## config.mk

```make
export PLATFORM = ihp-sg13g2
export DESIGN_NAME = branch_redirect_ctrl_flat
export DESIGN_NICKNAME = d
export VERILOG_FILES = /design/src/rtl/branch_redirect_ctrl_if.sv /design/src/rtl/branch_redirect_ctrl.sv /design/src/flat_wrapper.sv
export SDC_FILE = /design/constraint.sdc
export NUM_CORES = 1
export LEC_CHECK = 0
export ABC_CLOCK_PERIOD_IN_PS = 3600
export BUFFER_PORTS_ARGS = -buffer_cell sg13g2_buf_2
export CORE_MARGIN = 20
export CORE_UTILIZATION = 50
export DETAILED_ROUTE_END_ITERATION = 7
export GPL_TIMING_DRIVEN = 0
export PLACE_DENSITY = 0.76
export REMOVE_ABC_BUFFERS = 1
export SLEW_MARGIN = 20
export SYNTH_ARGS = -nofsm -noshare
export SYNTH_HDL_FRONTEND = slang
export SYNTH_SLANG_ARGS = --single-unit
```

## constraint.sdc

```tcl
create_clock -name clk -period 3.6 [get_ports clk]
set_clock_uncertainty 0.15 [all_clocks]
set_input_delay 0.72 -clock clk [delete_from_list [all_inputs] [get_ports clk]]
set_output_delay 0.72 -clock clk [all_outputs]
set_load 0.1 [all_outputs]
```

## src/rtl/branch_redirect_ctrl_if.sv

```systemverilog
// Redirect-control bundle: EX-stage resolve inputs, fetch stall, and the PC redirect/flush/statistics outputs.
interface branch_redirect_ctrl_if #(
    parameter int CNT_W = 32
);
    logic              ex_valid;
    logic              ex_branch;
    logic              ex_taken;
    logic              ex_jump;
    logic [31:0]       ex_target;
    logic              if_stall;
    logic              pc_redirect;
    logic [31:0]       redirect_pc;
    logic              flush;
    logic              misalign_err;
    logic              busy;
    logic [CNT_W-1:0]  br_count;
    logic [CNT_W-1:0]  br_taken_count;
    logic [CNT_W-1:0]  jump_count;

    modport master (
        input  ex_valid, ex_branch, ex_taken, ex_jump, ex_target, if_stall,
        output pc_redirect, redirect_pc, flush, misalign_err, busy,
               br_count, br_taken_count, jump_count
    );

    modport slave (
        output ex_valid, ex_branch, ex_taken, ex_jump, ex_target, if_stall,
        input  pc_redirect, redirect_pc, flush, misalign_err, busy,
               br_count, br_taken_count, jump_count
    );
endinterface

```

## src/rtl/branch_redirect_ctrl.sv

```systemverilog
// Sequences predict-not-taken redirects: PC redirect pulse, pipeline flush, branch/jump statistics.
// Latency: redirect pulse 1 cycle after the sampled resolve; all outputs registered.
// Backpressure: if_stall parks the redirect in PENDING with flush held until fetch can accept it.
module branch_redirect_ctrl #(
    parameter int FLUSH_CYCLES = 2,
    parameter int CNT_W        = 32
) (
    input  logic                  clk,
    input  logic                  rst,
    branch_redirect_ctrl_if.master bus
);

    typedef enum logic [1:0] {
        IDLE    = 2'd0,
        PENDING = 2'd1,
        FLUSH   = 2'd2
    } state_t;

    localparam logic [2:0]       FLUSH_LAST = 3'(FLUSH_CYCLES - 1);
    localparam logic [CNT_W-1:0] CNT_ONE    = CNT_W'(1);

    state_t            state_q, state_d;
    logic [2:0]        flush_cnt_q, flush_cnt_d;
    logic              pc_redirect_q, pc_redirect_d;
    logic [31:0]       redirect_pc_q, redirect_pc_d;
    logic              flush_q, flush_d;
    logic              misalign_q, misalign_d;
    logic              busy_q, busy_d;
    logic [CNT_W-1:0]  br_cnt_q, br_cnt_d;
    logic [CNT_W-1:0]  br_taken_cnt_q, br_taken_cnt_d;
    logic [CNT_W-1:0]  jump_cnt_q, jump_cnt_d;

    logic              resolve;
    logic [31:0]       eff_target;

    // JALR semantics: bit 0 of the target is always discarded.
    assign eff_target = bus.ex_target & ~32'h1;
    assign resolve    = bus.ex_valid & (bus.ex_jump | (bus.ex_branch & bus.ex_taken));

    always_comb begin
        state_d        = state_q;
        flush_cnt_d    = flush_cnt_q;
        pc_redirect_d  = 1'b0;
        redirect_pc_d  = redirect_pc_q;
        flush_d        = 1'b0;
        misalign_d     = 1'b0;
        br_cnt_d       = br_cnt_q;
        br_taken_cnt_d = br_taken_cnt_q;
        jump_cnt_d     = jump_cnt_q;

        case (state_q)
            IDLE: begin
                // A jump flagged as a branch too counts only as a jump.
                if (bus.ex_valid) begin
                    if (bus.ex_jump) begin
                        jump_cnt_d = jump_cnt_q + CNT_ONE;
                    end else if (bus.ex_branch) begin
                        br_cnt_d = br_cnt_q + CNT_ONE;
                        if (bus.ex_taken) begin
                            br_taken_cnt_d = br_taken_cnt_q + CNT_ONE;
                        end
                    end
                end
                if (resolve) begin
                    if (eff_target[1]) begin
                        misalign_d = 1'b1;
                    end else begin
                        redirect_pc_d = eff_target;
                        flush_d       = 1'b1;
                        if (bus.if_stall) begin
                            state_d = PENDING;
                        end else begin
                            pc_redirect_d = 1'b1;
                            flush_cnt_d   = FLUSH_LAST;
                            state_d       = FLUSH;
                        end
                    end
                end
            end
            PENDING: begin
                flush_d = 1'b1;
                if (!bus.if_stall) begin
                    pc_redirect_d = 1'b1;
                    flush_cnt_d   = FLUSH_LAST;
                    state_d       = FLUSH;
                end
            end
            FLUSH: begin
                if (flush_cnt_q != 3'd0) begin
                    flush_d     = 1'b1;
                    flush_cnt_d = flush_cnt_q - 3'd1;
                end else begin
                    state_d = IDLE;
                end
            end
            default: begin
                state_d = IDLE;
            end
        endcase

        busy_d = (state_d != IDLE);
    end

    always_ff @(posedge clk) begin
        if (rst) begin
            state_q        <= IDLE;
            flush_cnt_q    <= 3'd0;
            pc_redirect_q  <= 1'b0;
            redirect_pc_q  <= 32'd0;
            flush_q        <= 1'b0;
            misalign_q     <= 1'b0;
            busy_q         <= 1'b0;
            br_cnt_q       <= '0;
            br_taken_cnt_q <= '0;
            jump_cnt_q     <= '0;
        end else begin
            state_q        <= state_d;
            flush_cnt_q    <= flush_cnt_d;
            pc_redirect_q  <= pc_redirect_d;
            redirect_pc_q  <= redirect_pc_d;
            flush_q        <= flush_d;
            misalign_q     <= misalign_d;
            busy_q         <= busy_d;
            br_cnt_q       <= br_cnt_d;
            br_taken_cnt_q <= br_taken_cnt_d;
            jump_cnt_q     <= jump_cnt_d;
        end
    end

    assign bus.pc_redirect    = pc_redirect_q;
    assign bus.redirect_pc    = redirect_pc_q;
    assign bus.flush          = flush_q;
    assign bus.misalign_err   = misalign_q;
    assign bus.busy           = busy_q;
    assign bus.br_count       = br_cnt_q;
    assign bus.br_taken_count = br_taken_cnt_q;
    assign bus.jump_count     = jump_cnt_q;

endmodule

```

## src/flat_wrapper.sv

```systemverilog
// flat-port wrapper written by rule: the top's interface ports become plain ports
module branch_redirect_ctrl_flat 
#(
    parameter int FLUSH_CYCLES = 2,
    parameter int CNT_W        = 32
)
  (clk, rst, bus_ex_valid, bus_ex_branch, bus_ex_taken, bus_ex_jump, bus_ex_target, bus_if_stall, bus_pc_redirect, bus_redirect_pc, bus_flush, bus_misalign_err, bus_busy, bus_br_count, bus_br_taken_count, bus_jump_count);
  branch_redirect_ctrl_if #(.CNT_W(CNT_W)) bus_i ();
  input  logic clk;
  input  logic rst;
  input wire logic [$bits(bus_i.ex_valid)-1:0] bus_ex_valid;
  input wire logic [$bits(bus_i.ex_branch)-1:0] bus_ex_branch;
  input wire logic [$bits(bus_i.ex_taken)-1:0] bus_ex_taken;
  input wire logic [$bits(bus_i.ex_jump)-1:0] bus_ex_jump;
  input wire logic [$bits(bus_i.ex_target)-1:0] bus_ex_target;
  input wire logic [$bits(bus_i.if_stall)-1:0] bus_if_stall;
  output wire logic [$bits(bus_i.pc_redirect)-1:0] bus_pc_redirect;
  output wire logic [$bits(bus_i.redirect_pc)-1:0] bus_redirect_pc;
  output wire logic [$bits(bus_i.flush)-1:0] bus_flush;
  output wire logic [$bits(bus_i.misalign_err)-1:0] bus_misalign_err;
  output wire logic [$bits(bus_i.busy)-1:0] bus_busy;
  output wire logic [$bits(bus_i.br_count)-1:0] bus_br_count;
  output wire logic [$bits(bus_i.br_taken_count)-1:0] bus_br_taken_count;
  output wire logic [$bits(bus_i.jump_count)-1:0] bus_jump_count;
  assign bus_i.ex_valid = bus_ex_valid;
  assign bus_i.ex_branch = bus_ex_branch;
  assign bus_i.ex_taken = bus_ex_taken;
  assign bus_i.ex_jump = bus_ex_jump;
  assign bus_i.ex_target = bus_ex_target;
  assign bus_i.if_stall = bus_if_stall;
  assign bus_pc_redirect = bus_i.pc_redirect;
  assign bus_redirect_pc = bus_i.redirect_pc;
  assign bus_flush = bus_i.flush;
  assign bus_misalign_err = bus_i.misalign_err;
  assign bus_busy = bus_i.busy;
  assign bus_br_count = bus_i.br_count;
  assign bus_br_taken_count = bus_i.br_taken_count;
  assign bus_jump_count = bus_i.jump_count;
  branch_redirect_ctrl #(.FLUSH_CYCLES(FLUSH_CYCLES), .CNT_W(CNT_W)) u_core (.clk(clk), .rst(rst), .bus(bus_i));
endmodule
```

# Word-level counts from Yosys, hierarchy flattened
# Cells that the tools add are included.
[word_totals]
register_bits = 135
output_inout_bits = 132
[op_classes]
muxes = 20
eq_ne = 5
add_sub_neg = 4
n_reduce_logical = 10
bitwise = 7
[ops]
columns = ["cell", "n"]
rows = [
  ["32-bit by 1-bit adder with 32-bit output, second input constant", 3],
  ["3-bit two-way mux", 4],
  ["2-bit two-way mux", 5],
  ["3-bit case mux with 3 select lines", 1],
  ["4-bit AND reduction", 2],
  ["1-bit two-way mux", 7],
  ["2-bit case mux with 3 select lines", 1],
  ["3-bit AND reduction", 2],
  ["3-bit nonzero test", 2],
  ["5-bit AND reduction", 1],
  ["2-bit by 1-bit != test with 1-bit output, second input constant", 2],
  ["1-bit NOT", 4],
  ["1-bit case mux with 3 select lines", 1],
  ["3-bit OR reduction", 1],
  ["3-bit by 1-bit subtractor with 3-bit output, second input constant", 1],
  ["1-bit bitwise AND", 2],
  ["2-bit by 1-bit equality test with 1-bit output, second input constant", 1],
  ["2-bit equality test, second input constant", 1],
  ["2-bit logical NOT", 1],
  ["2-bit != test, second input constant", 1],
  ["1-bit case mux with 2 select lines", 1],
  ["2-bit nonzero test", 1],
  ["1-bit bitwise OR", 1],
]

# Depth between registers and ports, before layout
# Gate-level depths: netlist of run 1.
[logic_depth]
word_depth = 6
mapped_depth = 9

# Worst setup path before layout of run 1
# Ideal clock, no wire load.
[synth_path]
kind = "input to register"
startpoint = "input bus_ex_taken"
endpoint = "register u_core.br_taken_cnt_q[27], in the netlist u_core.bus.br_taken_count[27]"
setup_time_ns = 0.126
arrival_ns = 1.549
path_stages = 8
setup_slack_ns = 1.775
path_buffers = 3
cell_sequence = "and4_1 > and2_1 > buf_1 > nand3_1 > buf_2 > buf_4 > o21ai_1 > a21oi_1"
[synth_between]
elab_chain_len = 1
[synth_lines]
columns = ["element", "line_no", "text"]
rows = [
  ["from (decl)", "flat_wrapper.sv:13", "input wire logic [$bits(bus_i.ex_taken)-1:0] bus_ex_taken;"],
  ["5-bit AND reduction (no line)", "--", ""],
  ["to (signal assigned)", "branch_redirect_ctrl.sv:125", "br_taken_cnt_q <= br_taken_cnt_d;"],
  ["to (decl)", "branch_redirect_ctrl.sv:30", "logic [CNT_W-1:0] br_taken_cnt_q, br_taken_cnt_d;"],
]
# No other way between the ends.
# A chain may end at the register's enable or synchronous reset.

# Worst setup path in the final report of run 1
[layout_path]
startpoint = "input bus_ex_jump"
endpoint = "register u_core.br_taken_cnt_q[30], in the netlist u_core.bus.br_taken_count[30]"
[layout_between]
elab_chain_len = 2
[layout_lines]
columns = ["element", "line_no", "text"]
rows = [
  ["from (decl)", "flat_wrapper.sv:14", "input wire logic [$bits(bus_i.ex_jump)-1:0] bus_ex_jump;"],
  ["1-bit NOT (no line)", "--", ""],
  ["5-bit AND reduction (no line)", "--", ""],
]
# No other way between the ends.

==> impl_metrics.json, run 1 <==
{
  "status": "complete, but fails checks",
  "violations": "max-fanout violations",
  "yosysWarnings": 1,
  "multi_input_area_sq_um": 4950,
  "synth-main-ff-cell": "dfrbpq_1",
  "dr.pass1.iters": 4,
  "grt_pass1_vias": 5901,
  "max_freq_mhz": 445,
  "cts.htree.levels": 5,
  "fin_nets": 1097,
  "crit_arrival_ns": 2.34,
  "pwr-share-clk": 0.456,
  "clkLatencyLatePin_ns": 0.37,
  "clockBufferDepth": 3,
  "max_slew_margin": 0.827,
  "grt_remaining_overflow": 0,
  "ys_types": 32,
  "fin_tns_setup_ns": 0,
  "netlist_top_cells_area": "dfrbpq_1 (55%), nand2_1 (5.3%), a21oi_1 (5.2%), xor2_1 (5.1%), nor2_1 (3.9%)",
  "dp_hpwl_mm": 19.6,
  "via_per_inst": 5.23,
  "path_class": "input port to flip-flop",
  "post-cts-setup-buffers": 0,
  "routedWlPerCell_um": 23.9,
  "rsz0062_at_grt": "false",
  "seq_area_sq_um": 6610,
  "area_growth_pct": 32.3,
  "cp.required_ns": 3.69,
  "drc": 0,
  "initial_utilization": 0.516,
  "final-hold-violation-count": 0,
  "max_cap_viol_count": 0,
  "tapCellCount": 0,
  "die_area_sq_um": 38300,
  "layout-drive-gt1-share": 0.208,
  "p_comb_frac": 0.039,
  "p_sw_frac": 0.166,
  "yosys_register_bits": 135,
  "cts_resized": 0,
  "finalCritPeriodShare": 0.625,
  "drt_iter0_markers": 208,
  "io_buffer_count": 167,
  "placement_rows": 40,
  "slew_viol_final": 0,
  "grt_pass1_wl_mm": 39.6,
  "ys_seq_area_frac": 0.545,
  "fin_crit_ns": 2.25,
  "synthCells": 712,
  "cp_max_fo": 8,
  "diodes": 0,
  "hold_path.class": "flip-flop to flip-flop",
  "die_y_um": 196,
  "synth_area_leader_cell": "dfrbpq_1",
  "core_sq_um": 23500,
  "io_pins": 171,
  "grt_max_degree": 17,
  "layout_commonest_cell": "buf_2",
  "vias": 5563,
  "hold_buffers": 0,
  "fillers": 1187,
  "fin_ws_ns": 1.35,
  "setup-violations-final": 0,
  "drt-total-wl_mm": 25.4,
  "antenna_found_initial": 0,
  "die_w_um": 196,
  "peakVddDrop_mv": 12.3,
  "cts_tree": "done",
  "final_cell_mix": "buf_2 (167), dfrbpq_1 (135), tiehi (135), nand2_1 (88), a21oi_1 (69)",
  "pre_cts_slack_ns": 0.997,
  "gp_congestion": 0.587,
  "clk_pin_slew_ns": 0.03,
  "track_usage": 0.0886,
  "leakagePower_nw": 557,
  "power.total_w": 0.00409,
  "yosys.area.top_type_share": 0.545,
  "netlist_area_sq_um": 12100,
  "internal_power_w": 0.00341,
  "avgSynthCellArea_sq_um": 17.0,
  "switchingPower_w": 0.000680,
  "drv_fanout": 1,
  "power_density_nw_per_um2": 255,
  "worst_pin_slew_ns": 0.435,
  "cts-root-buf": "buf_8",
  "hold_ws_ns": 0.148,
  "cts.sinks": 135,
  "endpoint_kind": "flip-flop",
  "power_frac_seq": 0.505,
  "ant_nets": 0,
  "cp-start-kind": "input port",
  "cts_buffers": 49
}
sequential cells by signal (all words and copies together) (netlist names):
name                       count
u_core.bus.redirect_pc        30
u_core.bus.busy                1
u_core.bus.flush               1
u_core.flush_cnt_q             3
u_core.bus.misalign_err        1
u_core.bus.br_count           32
u_core.bus.jump_count         32
u_core.state_q                 2
u_core.bus.br_taken_count     32
u_core.bus.pc_redirect         1
layout make-up:
cell class	instances	share of cell area
clock buffer	49	0.0937
clock inverter	7	0.00237
inverter	19	0.00644
multi-input combinational	503	0.308
sequential	135	0.412
tie	137	0.0620
timing repair buffer	213	0.115
cell families (layout without fill, tap and decap cells):
logic type / Yosys count / in the layout / share of synthesized area
flops: 135 / 135 / 0.545
mux: 3 / 3 / 0.00449
buf+inv: 72 / 288 / 0.0459
other cells: 2 / 137 / 0.00120
simple gates: 334 / 334 / 0.252
compound gates: 108 / 108 / 0.0818
xor+xnor: 58 / 58 / 0.0694
metal layers:
metal | part of all wire | wire (um) | GRT usage
Metal4 | 0.0091 | 230 | 0
Metal5 | 0 | 0 | 0
Metal2 | 0.53 | 13500 | 0.215
Metal3 | 0.46 | 11700 | 0.147
power groups by stage:
| stage | registers [W] | logic, W | clock network [W] |
|---|---|---|---|
| after floorplan | 0.00214 | 0.0000415 | 0 |
| after global placement | 0.00208 | 0.000150 | 0 |
| after detailed placement | 0.00208 | 0.000158 | 0 |
| after CTS | 0.00206 | 0.000159 | 0.00188 |
| after global routing | 0.00207 | 0.000174 | 0.00196 |
| final | 0.00207 | 0.000161 | 0.00187 |
worst max-delay path, stage by stage:
cell and delay [ns]:
buf_2 0.09, nand2b_1 0.15, nor3_1 0.17, buf_1 0.15, buf_1 0.17, nand3_1 0.24, buf_1 0.20, buf_1 0.18
or3_1 0.19, a21oi_1 0.07
synth_stat cells (3+ instances only):
cell type / n
nand3b_1: 3
o21ai_1: 36
nand2_1: 88
buf_1: 38
nor2b_1: 9
and3_1: 6
nand2b_1: 3
and4_1: 9
mux2_1: 3
nor4_1: 5
dfrbpq_1: 135
nor2_1: 65
and2_1: 15
inv_1: 19
xor2_1: 43
nand3_1: 36
buf_4: 5
a21oi_1: 69
or2_1: 5
xnor2_1: 15
or3_1: 30
buf_2: 9
nor3_1: 17
nand4_1: 38
through the flow:
step | area (sq um) | utilization | instances
floorplan | 12700 | - | 794
global placement | 14200 | 0.603 | 961
detailed placement | 14500 | 0.617 | 1007
CTS | 16000 | 0.682 | 1063
global route | 16000 | 0.682 | 1063
finish | 16000 | 0.682 | 1063
path summary, 6_finish.rpt:
path | startpoint | depth (start not counted) | slack, ns | endpoint
worst min-delay path | u_core.bus.redirect_pc[12] | 2 | 0.15 | u_core.bus.redirect_pc[12]
worst max-delay path | bus_ex_jump | 10 | 1.35 | u_core.bus.br_taken_count[30]
worst min register to register | u_core.bus.redirect_pc[12] | 2 | 0.15 | u_core.bus.redirect_pc[12]
worst max register to register | u_core.state_q[1] | 9 | 1.53 | u_core.bus.br_taken_count[30]
(Power assumes the default switching activity.)
==> inputs of run 2 (changes only) <==
--- a/config.mk
+++ b/config.mk
@@ -5,13 +5,13 @@
 export SDC_FILE = /design/constraint.sdc
 export NUM_CORES = 1
 export LEC_CHECK = 0
-export ABC_CLOCK_PERIOD_IN_PS = 3600
+export ABC_CLOCK_PERIOD_IN_PS = 1900
 export BUFFER_PORTS_ARGS = -buffer_cell sg13g2_buf_2
 export CORE_MARGIN = 20
-export CORE_UTILIZATION = 50
+export CORE_UTILIZATION = 49
 export DETAILED_ROUTE_END_ITERATION = 7
 export GPL_TIMING_DRIVEN = 0
-export PLACE_DENSITY = 0.76
+export PLACE_DENSITY = 0.78
 export REMOVE_ABC_BUFFERS = 1
 export SLEW_MARGIN = 20
 export SYNTH_ARGS = -nofsm -noshare
==> constraint.sdc (replaced) <==
create_clock -name clk -period 1.9 [get_ports clk]
set_clock_uncertainty 0.15 [all_clocks]
set_input_delay 0.38 -clock clk [delete_from_list [all_inputs] [get_ports clk]]
set_output_delay 0.38 -clock clk [all_outputs]
set_load 0.1 [all_outputs]
==> impl_metrics.json, run 2 (synthesis gave the netlist of run 1 again) <==
{
  "crit_path_start": "u_core.state_q[0]",
  "final-hold-violation-count": 0,
  "diodes": 0,
  "cts_tree": "done",
  "cp-start-kind": "flip-flop",
  "peakVddDrop_mv": 5.89,
  "metal3_usage": 0.143,
  "gp_congestion": 0.587,
  "wl_metal4_um": 376,
  "hold_ws_ns": 0.0323,
  "worst_pin_slew_ns": 0.441,
  "p_comb_frac": 0.040,
  "wl_metal2_mm": 13.6,
  "hold_path.class": "input port to flip-flop",
  "pwr-share-clk": 0.456,
  "initial_utilization": 0.511,
  "final_cell_mix": "buf_2 (169), dfrbpq_1 (135), tiehi (135), nand2_1 (88), a21oi_1 (69)",
  "r2r_start": "u_core.state_q[0]",
  "track_usage": 0.0873,
  "path_class": "flip-flop to flip-flop",
  "die_area_sq_um": 38900,
  "grt_pass1_vias": 5895,
  "status": "complete, but fails checks",
  "setup-violations-final": 0,
  "max_cap_viol_count": 0,
  "power_frac_seq": 0.505,
  "cts.htree.levels": 5,
  "io_pins": 171,
  "layout_commonest_cell": "buf_2",
  "drc": 0,
  "clk_pin_slew_ns": 0.03,
  "fin_nets": 1104,
  "power_density_nw_per_um2": 481,
  "grt_remaining_overflow": 0,
  "pre_cts_slack_ns": -0.190,
  "via_per_inst": 5.27,
  "crit_arrival_ns": 1.85,
  "cp_max_fo": 8,
  "drt_iter0_markers": 268,
  "tapCellCount": 0,
  "fin_tns_setup_ns": 0,
  "leakagePower_nw": 573,
  "switchingPower_w": 0.00128,
  "cts.sinks": 135,
  "max_slew_margin": 0.824,
  "ant_nets": 0,
  "drt-total-wl_mm": 25.6,
  "grt-busiest-layer": "Metal2",
  "core_sq_um": 23700,
  "die_y_um": 197,
  "clockBufferDepth": 3,
  "hold_buffers": 0,
  "cp.required_ns": 1.99,
  "placement_rows": 40,
  "io_buffer_count": 167,
  "cts-root-buf": "buf_8",
  "violations": "max-fanout violations",
  "fin_crit_ns": 1.77,
  "metal3WireLength_mm": 11.7,
  "max_freq_mhz": 566,
  "p_sw_frac": 0.166,
  "dp_hpwl_mm": 19.9,
  "dr.pass1.iters": 5,
  "area_growth_pct": 32.9,
  "layout-drive-gt1-share": 0.210,
  "finalCritPeriodShare": 0.929,
  "metal4_usage": 0,
  "cts_buffers": 49,
  "slew_viol_final": 0,
  "routedWlPerCell_um": 24.0,
  "vias": 5642,
  "drv_fanout": 1,
  "fin_ws_ns": 0.134,
  "grt_max_degree": 17,
  "min-delay-start": "bus_if_stall",
  "die_w_um": 197,
  "internal_power_w": 0.00646,
  "antenna_found_initial": 0,
  "rsz0062_at_grt": "false",
  "clkLatencyLatePin_ns": 0.37,
  "use_metal2": 0.214,
  "endpoint_kind": "flip-flop",
  "grt_pass1_wl_mm": 39.2
}
## run 2: cell count changes in the layout (fill, tap and decap cells not counted)
cell / delta
buf_1: +3
buf_2: +2
buf_4: +2
## run 2: path summary, 6_finish.rpt
check                                                endpoint  slack, ns  cells past startpoint
worst min-delay path                   u_core.bus.pc_redirect       0.03                      2
worst max-delay path            u_core.bus.br_taken_count[27]       0.13                      9
worst min register to register     u_core.bus.redirect_pc[29]       0.14                      2
worst max register to register  u_core.bus.br_taken_count[27]       0.13                      9
## run 2: cell type report
cell class | count | area (sq um)
fillers | 1157 | 7620
tie cells | 137 | 994
clock buffers | 49 | 1500
inverters | 19 | 103
repair buffers | 220 | 1920
flip-flops and latches | 135 | 6610
multi-input cells | 503 | 4950
clock inverters | 7 | 38.1
## run 2: per-layer routing
metal	share of wire	vias up
Metal1	-	3113
Metal2	0.53	2441
Metal3	0.46	84
Metal4	0.015	4
Metal5	0.00020	-
## run 2: worst max-delay path, cell delays in order (launching register included)
cell,delay (ns)
dfrbpq_1,0.20
or2_1,0.21
nor3_1,0.17
buf_1,0.15
buf_2,0.15
nand3_1,0.10
buf_2,0.11
buf_1,0.15
or3_1,0.17
a21oi_1,0.08
## run 2: through the flow
| stage | total power [W] | util | instances | cell area, sq um |
|---|---|---|---|---|
| 2_1_floorplan | 0.00413 | - | 794 | 12700 |
| 3_3_place_gp | 0.00422 | 0.597 | 961 | 14200 |
| 3_5_place_dp | 0.00424 | 0.611 | 1007 | 14500 |
| 4_1_cts | 0.00779 | 0.677 | 1065 | 16100 |
| 5_1_grt | 0.00795 | 0.679 | 1070 | 16100 |
| 6_report | 0.00775 | 0.679 | 1070 | 16100 |
## run 2: timing repair
item	CTS	global route
setup endpoints to repair	3	11
setup buffers	2	5
gates resized for setup	0	1
pin swaps	1	2
hold endpoints to repair	0	0
## run 2: power by group through the flow
stage	combinational, W	clock [W]	sequential [W]
final	0.000307	0.00353	0.00391
after global routing	0.000332	0.00370	0.00391
after CTS	0.000303	0.00357	0.00391
after detailed placement	0.000302	0	0.00394
after global placement	0.000284	0	0.00394
after floorplan	0.0000785	0	0.00405
==> inputs of run 3 (changes only) <==
--- a/config.mk
+++ b/config.mk
@@ -5,10 +5,11 @@
 export SDC_FILE = /design/constraint.sdc
 export NUM_CORES = 1
 export LEC_CHECK = 0
+export ABC_AREA = 1
 export ABC_CLOCK_PERIOD_IN_PS = 1900
 export BUFFER_PORTS_ARGS = -buffer_cell sg13g2_buf_2
 export CORE_MARGIN = 20
-export CORE_UTILIZATION = 49
+export CORE_UTILIZATION = 48
 export DETAILED_ROUTE_END_ITERATION = 7
 export GPL_TIMING_DRIVEN = 0
 export PLACE_DENSITY = 0.78
==> impl_metrics.json, run 3 <==
{
  "leakagePower_nw": 509,
  "crit_top_cell": "nor2_2",
  "rsz0062_at_grt": "true",
  "drv_fanout": 1,
  "fillers": 1060,
  "final_cell_mix": "buf_2 (180), tiehi (135), dfrbpq_1 (127), inv_1 (110), nor2_1 (100)",
  "synthCells": 701,
  "endpoint_kind": "flip-flop",
  "cts_tree": "done",
  "cp-start-kind": "flip-flop",
  "hold_path.class": "input port to flip-flop",
  "max_slew_margin": 0.906,
  "status": "complete, but fails checks",
  "io_buffer_count": 167,
  "grt_pass1_vias": 5578,
  "gp_congestion": 0.523,
  "final-hold-violation-count": 0,
  "slew_viol_final": 0,
  "cp_max_fo": 5,
  "die_w_um": 192,
  "diodes": 0,
  "power_frac_seq": 0.500,
  "cts-root-buf": "buf_8",
  "netlist_top_cells_area": "dfrbpq_1 (59%), nor2_1 (7.1%), nor3_1 (6.9%), inv_1 (5.2%), nand2_1 (4.3%)",
  "io_pins": 171,
  "cp_slowest_stage_delay_ns": 0.19,
  "cts.htree.levels": 5,
  "antenna_found_initial": 0,
  "hold_ws_ns": 0.0374,
  "multi_input_area_sq_um": 3880,
  "yosysMostFrequentCell": "dfrbpq_1",
  "core_sq_um": 22400,
  "max_cap_viol_count": 0,
  "layout_commonest_cell": "buf_2",
  "yosys_register_bits": 135,
  "p_sw_frac": 0.173,
  "switchingPower_w": 0.00136,
  "clockBufferDepth": 3,
  "path_class": "flip-flop to flip-flop",
  "netlist_area_sq_um": 11100,
  "crit_arrival_ns": 1.96,
  "synthTopCellsByCount": "dfrbpq_1 (135), nor2_1 (109), inv_1 (107)",
  "clk_pin_slew_ns": 0.03,
  "dr.pass1.iters": 4,
  "dp_hpwl_mm": 18.3,
  "initial_utilization": 0.497,
  "ys_seq_area_frac": 0.593,
  "yosys.area.top_type_share": 0.593,
  "synth_area_leader_cell": "dfrbpq_1",
  "internal_power_w": 0.00651,
  "vias": 5654,
  "setup-violations-final": 0,
  "timing.rr.end": "u_core.bus.br_count[30]",
  "utilization": 0.711,
  "p_comb_frac": 0.052,
  "pwr-share-clk": 0.448,
  "routedWlPerCell_um": 21.8,
  "drt_iter0_markers": 252,
  "grt_max_degree": 17,
  "power_density_nw_per_um2": 494,
  "area_growth_pct": 43.1,
  "tapCellCount": 0,
  "r2r_start": "u_core.state_q[1]",
  "fin_nets": 1171,
  "grt_pass1_wl_mm": 37.2,
  "cp.required_ns": 1.99,
  "setup.worst_path.end": "u_core.bus.br_count[30]",
  "layout-drive-gt1-share": 0.261,
  "cts_buffers": 49,
  "path_cells": "nor2_2, nand2b_2, nor2_2, nand3_1, nor3_2, nand3_1, nor3_2, nand3_1, nor2_2, inv_2, nor2_2, a21oi_2, nor2_2",
  "die_area_sq_um": 37000,
  "placement_rows": 39,
  "grt_remaining_overflow": 0,
  "ys_types": 27,
  "via_per_inst": 4.97,
  "crit_path_start": "u_core.state_q[1]",
  "synth-main-ff-cell": "dfrbpq_1",
  "drt-total-wl_mm": 24.8,
  "track_usage": 0.0888,
  "clkLatencyLatePin_ns": 0.37,
  "die_y_um": 192,
  "worst_pin_slew_ns": 0.236,
  "yosysWarnings": 1,
  "rr_worst_depth": 13,
  "violations": "max-fanout violations",
  "max_freq_mhz": 537,
  "finalCritPeriodShare": 0.981,
  "seq_area_sq_um": 6630,
  "cpMaxStageDelayCell": "dfrbpq_2",
  "ff2ff_setup_slack_ns": 0.04,
  "drc": 0,
  "avgSynthCellArea_sq_um": 15.9,
  "cts.sinks": 135,
  "peakVddDrop_mv": 8.81,
  "ant_nets": 0,
  "fin_crit_ns": 1.86
}
-- run 3: cell families after synthesis --
family                 synth area share
AO/OA/AOI/OAI                    0.0721
buffers and inverters            0.0707
flip-flops                        0.593
other                           0.00130
AND/OR/NAND/NOR                   0.262
-- run 3: worst max-delay path: cells and delay by family (launching register included) --
kind,cells,cell delay (ns)
compound gates,1,0.08
buf+inv,1,0.06
flops,1,0.19
simple gates,11,1.27
-- run 3: cell type report --
type	count	area share
clock inverters	7	0.00239
repair buffers	270	0.144
flip-flops and latches	135	0.416
inverters	108	0.0374
tie cells	137	0.0624
multi-input cells	431	0.243
clock buffers	49	0.0943
-- run 3: metrics by stage --
step	instance area [sq um]	total power [W]	instances	setup slack [ns]	setup TNS [ns]
detailed placement	13700	0.00435	1009	-0.515	-16.47
global placement	13400	0.00434	978	-1.19	-59.76
floorplan	11900	0.00423	811	-0.510	-16.87
global route	15900	0.00810	1137	-0.0994	-0.623
CTS	15500	0.00790	1104	-0.0292	-0.0292
finish	15900	0.00787	1137	0.0364	0
-- run 3: power by group through the flow --
stage                     registers [W]  logic [W]  clock network [W]
after floorplan                 0.00413   0.000100                  0
after global placement          0.00396   0.000376                  0
after detailed placement        0.00396   0.000389                  0
after CTS                       0.00393   0.000398            0.00357
after global routing            0.00394   0.000436            0.00372
final                           0.00394   0.000408            0.00353
-- run 3: how the worst min path moves through the flow --
stage | end | slack [ns] | depth (start not counted) | startpoint
after floorplan | u_core.flush_cnt_q[2] | 0.11 | 1 | u_core.flush_cnt_q[2]
after global placement | u_core.flush_cnt_q[2] | 0.12 | 1 | u_core.flush_cnt_q[2]
after detailed placement | u_core.bus.redirect_pc[12] | 0.13 | 2 | u_core.bus.redirect_pc[12]
after CTS | u_core.bus.misalign_err | 0.02 | 3 | bus_ex_target[1]
after global routing | u_core.bus.misalign_err | 0.02 | 3 | bus_ex_target[1]
final | u_core.bus.misalign_err | 0.04 | 3 | bus_ex_target[1]
-- run 3: routing by layer --
metal	global-route usage	vias up	routed length [um]
Metal5	0	-	18
Metal4	0	2	688
Metal3	0.123	96	9330
Metal2	0.247	2462	14800
Metal1	-	3094	-
-- run 3: what timing repair did --
item / 4_1_cts / 5_1_grt
hold buffers: 1 / 0
pin swaps: 14 / 29
endpoints found under the setup margin: 38 / 48
endpoints found under the hold margin: 1 / 0
setup buffers: 39 / 35
gates resized for setup: 10 / 51
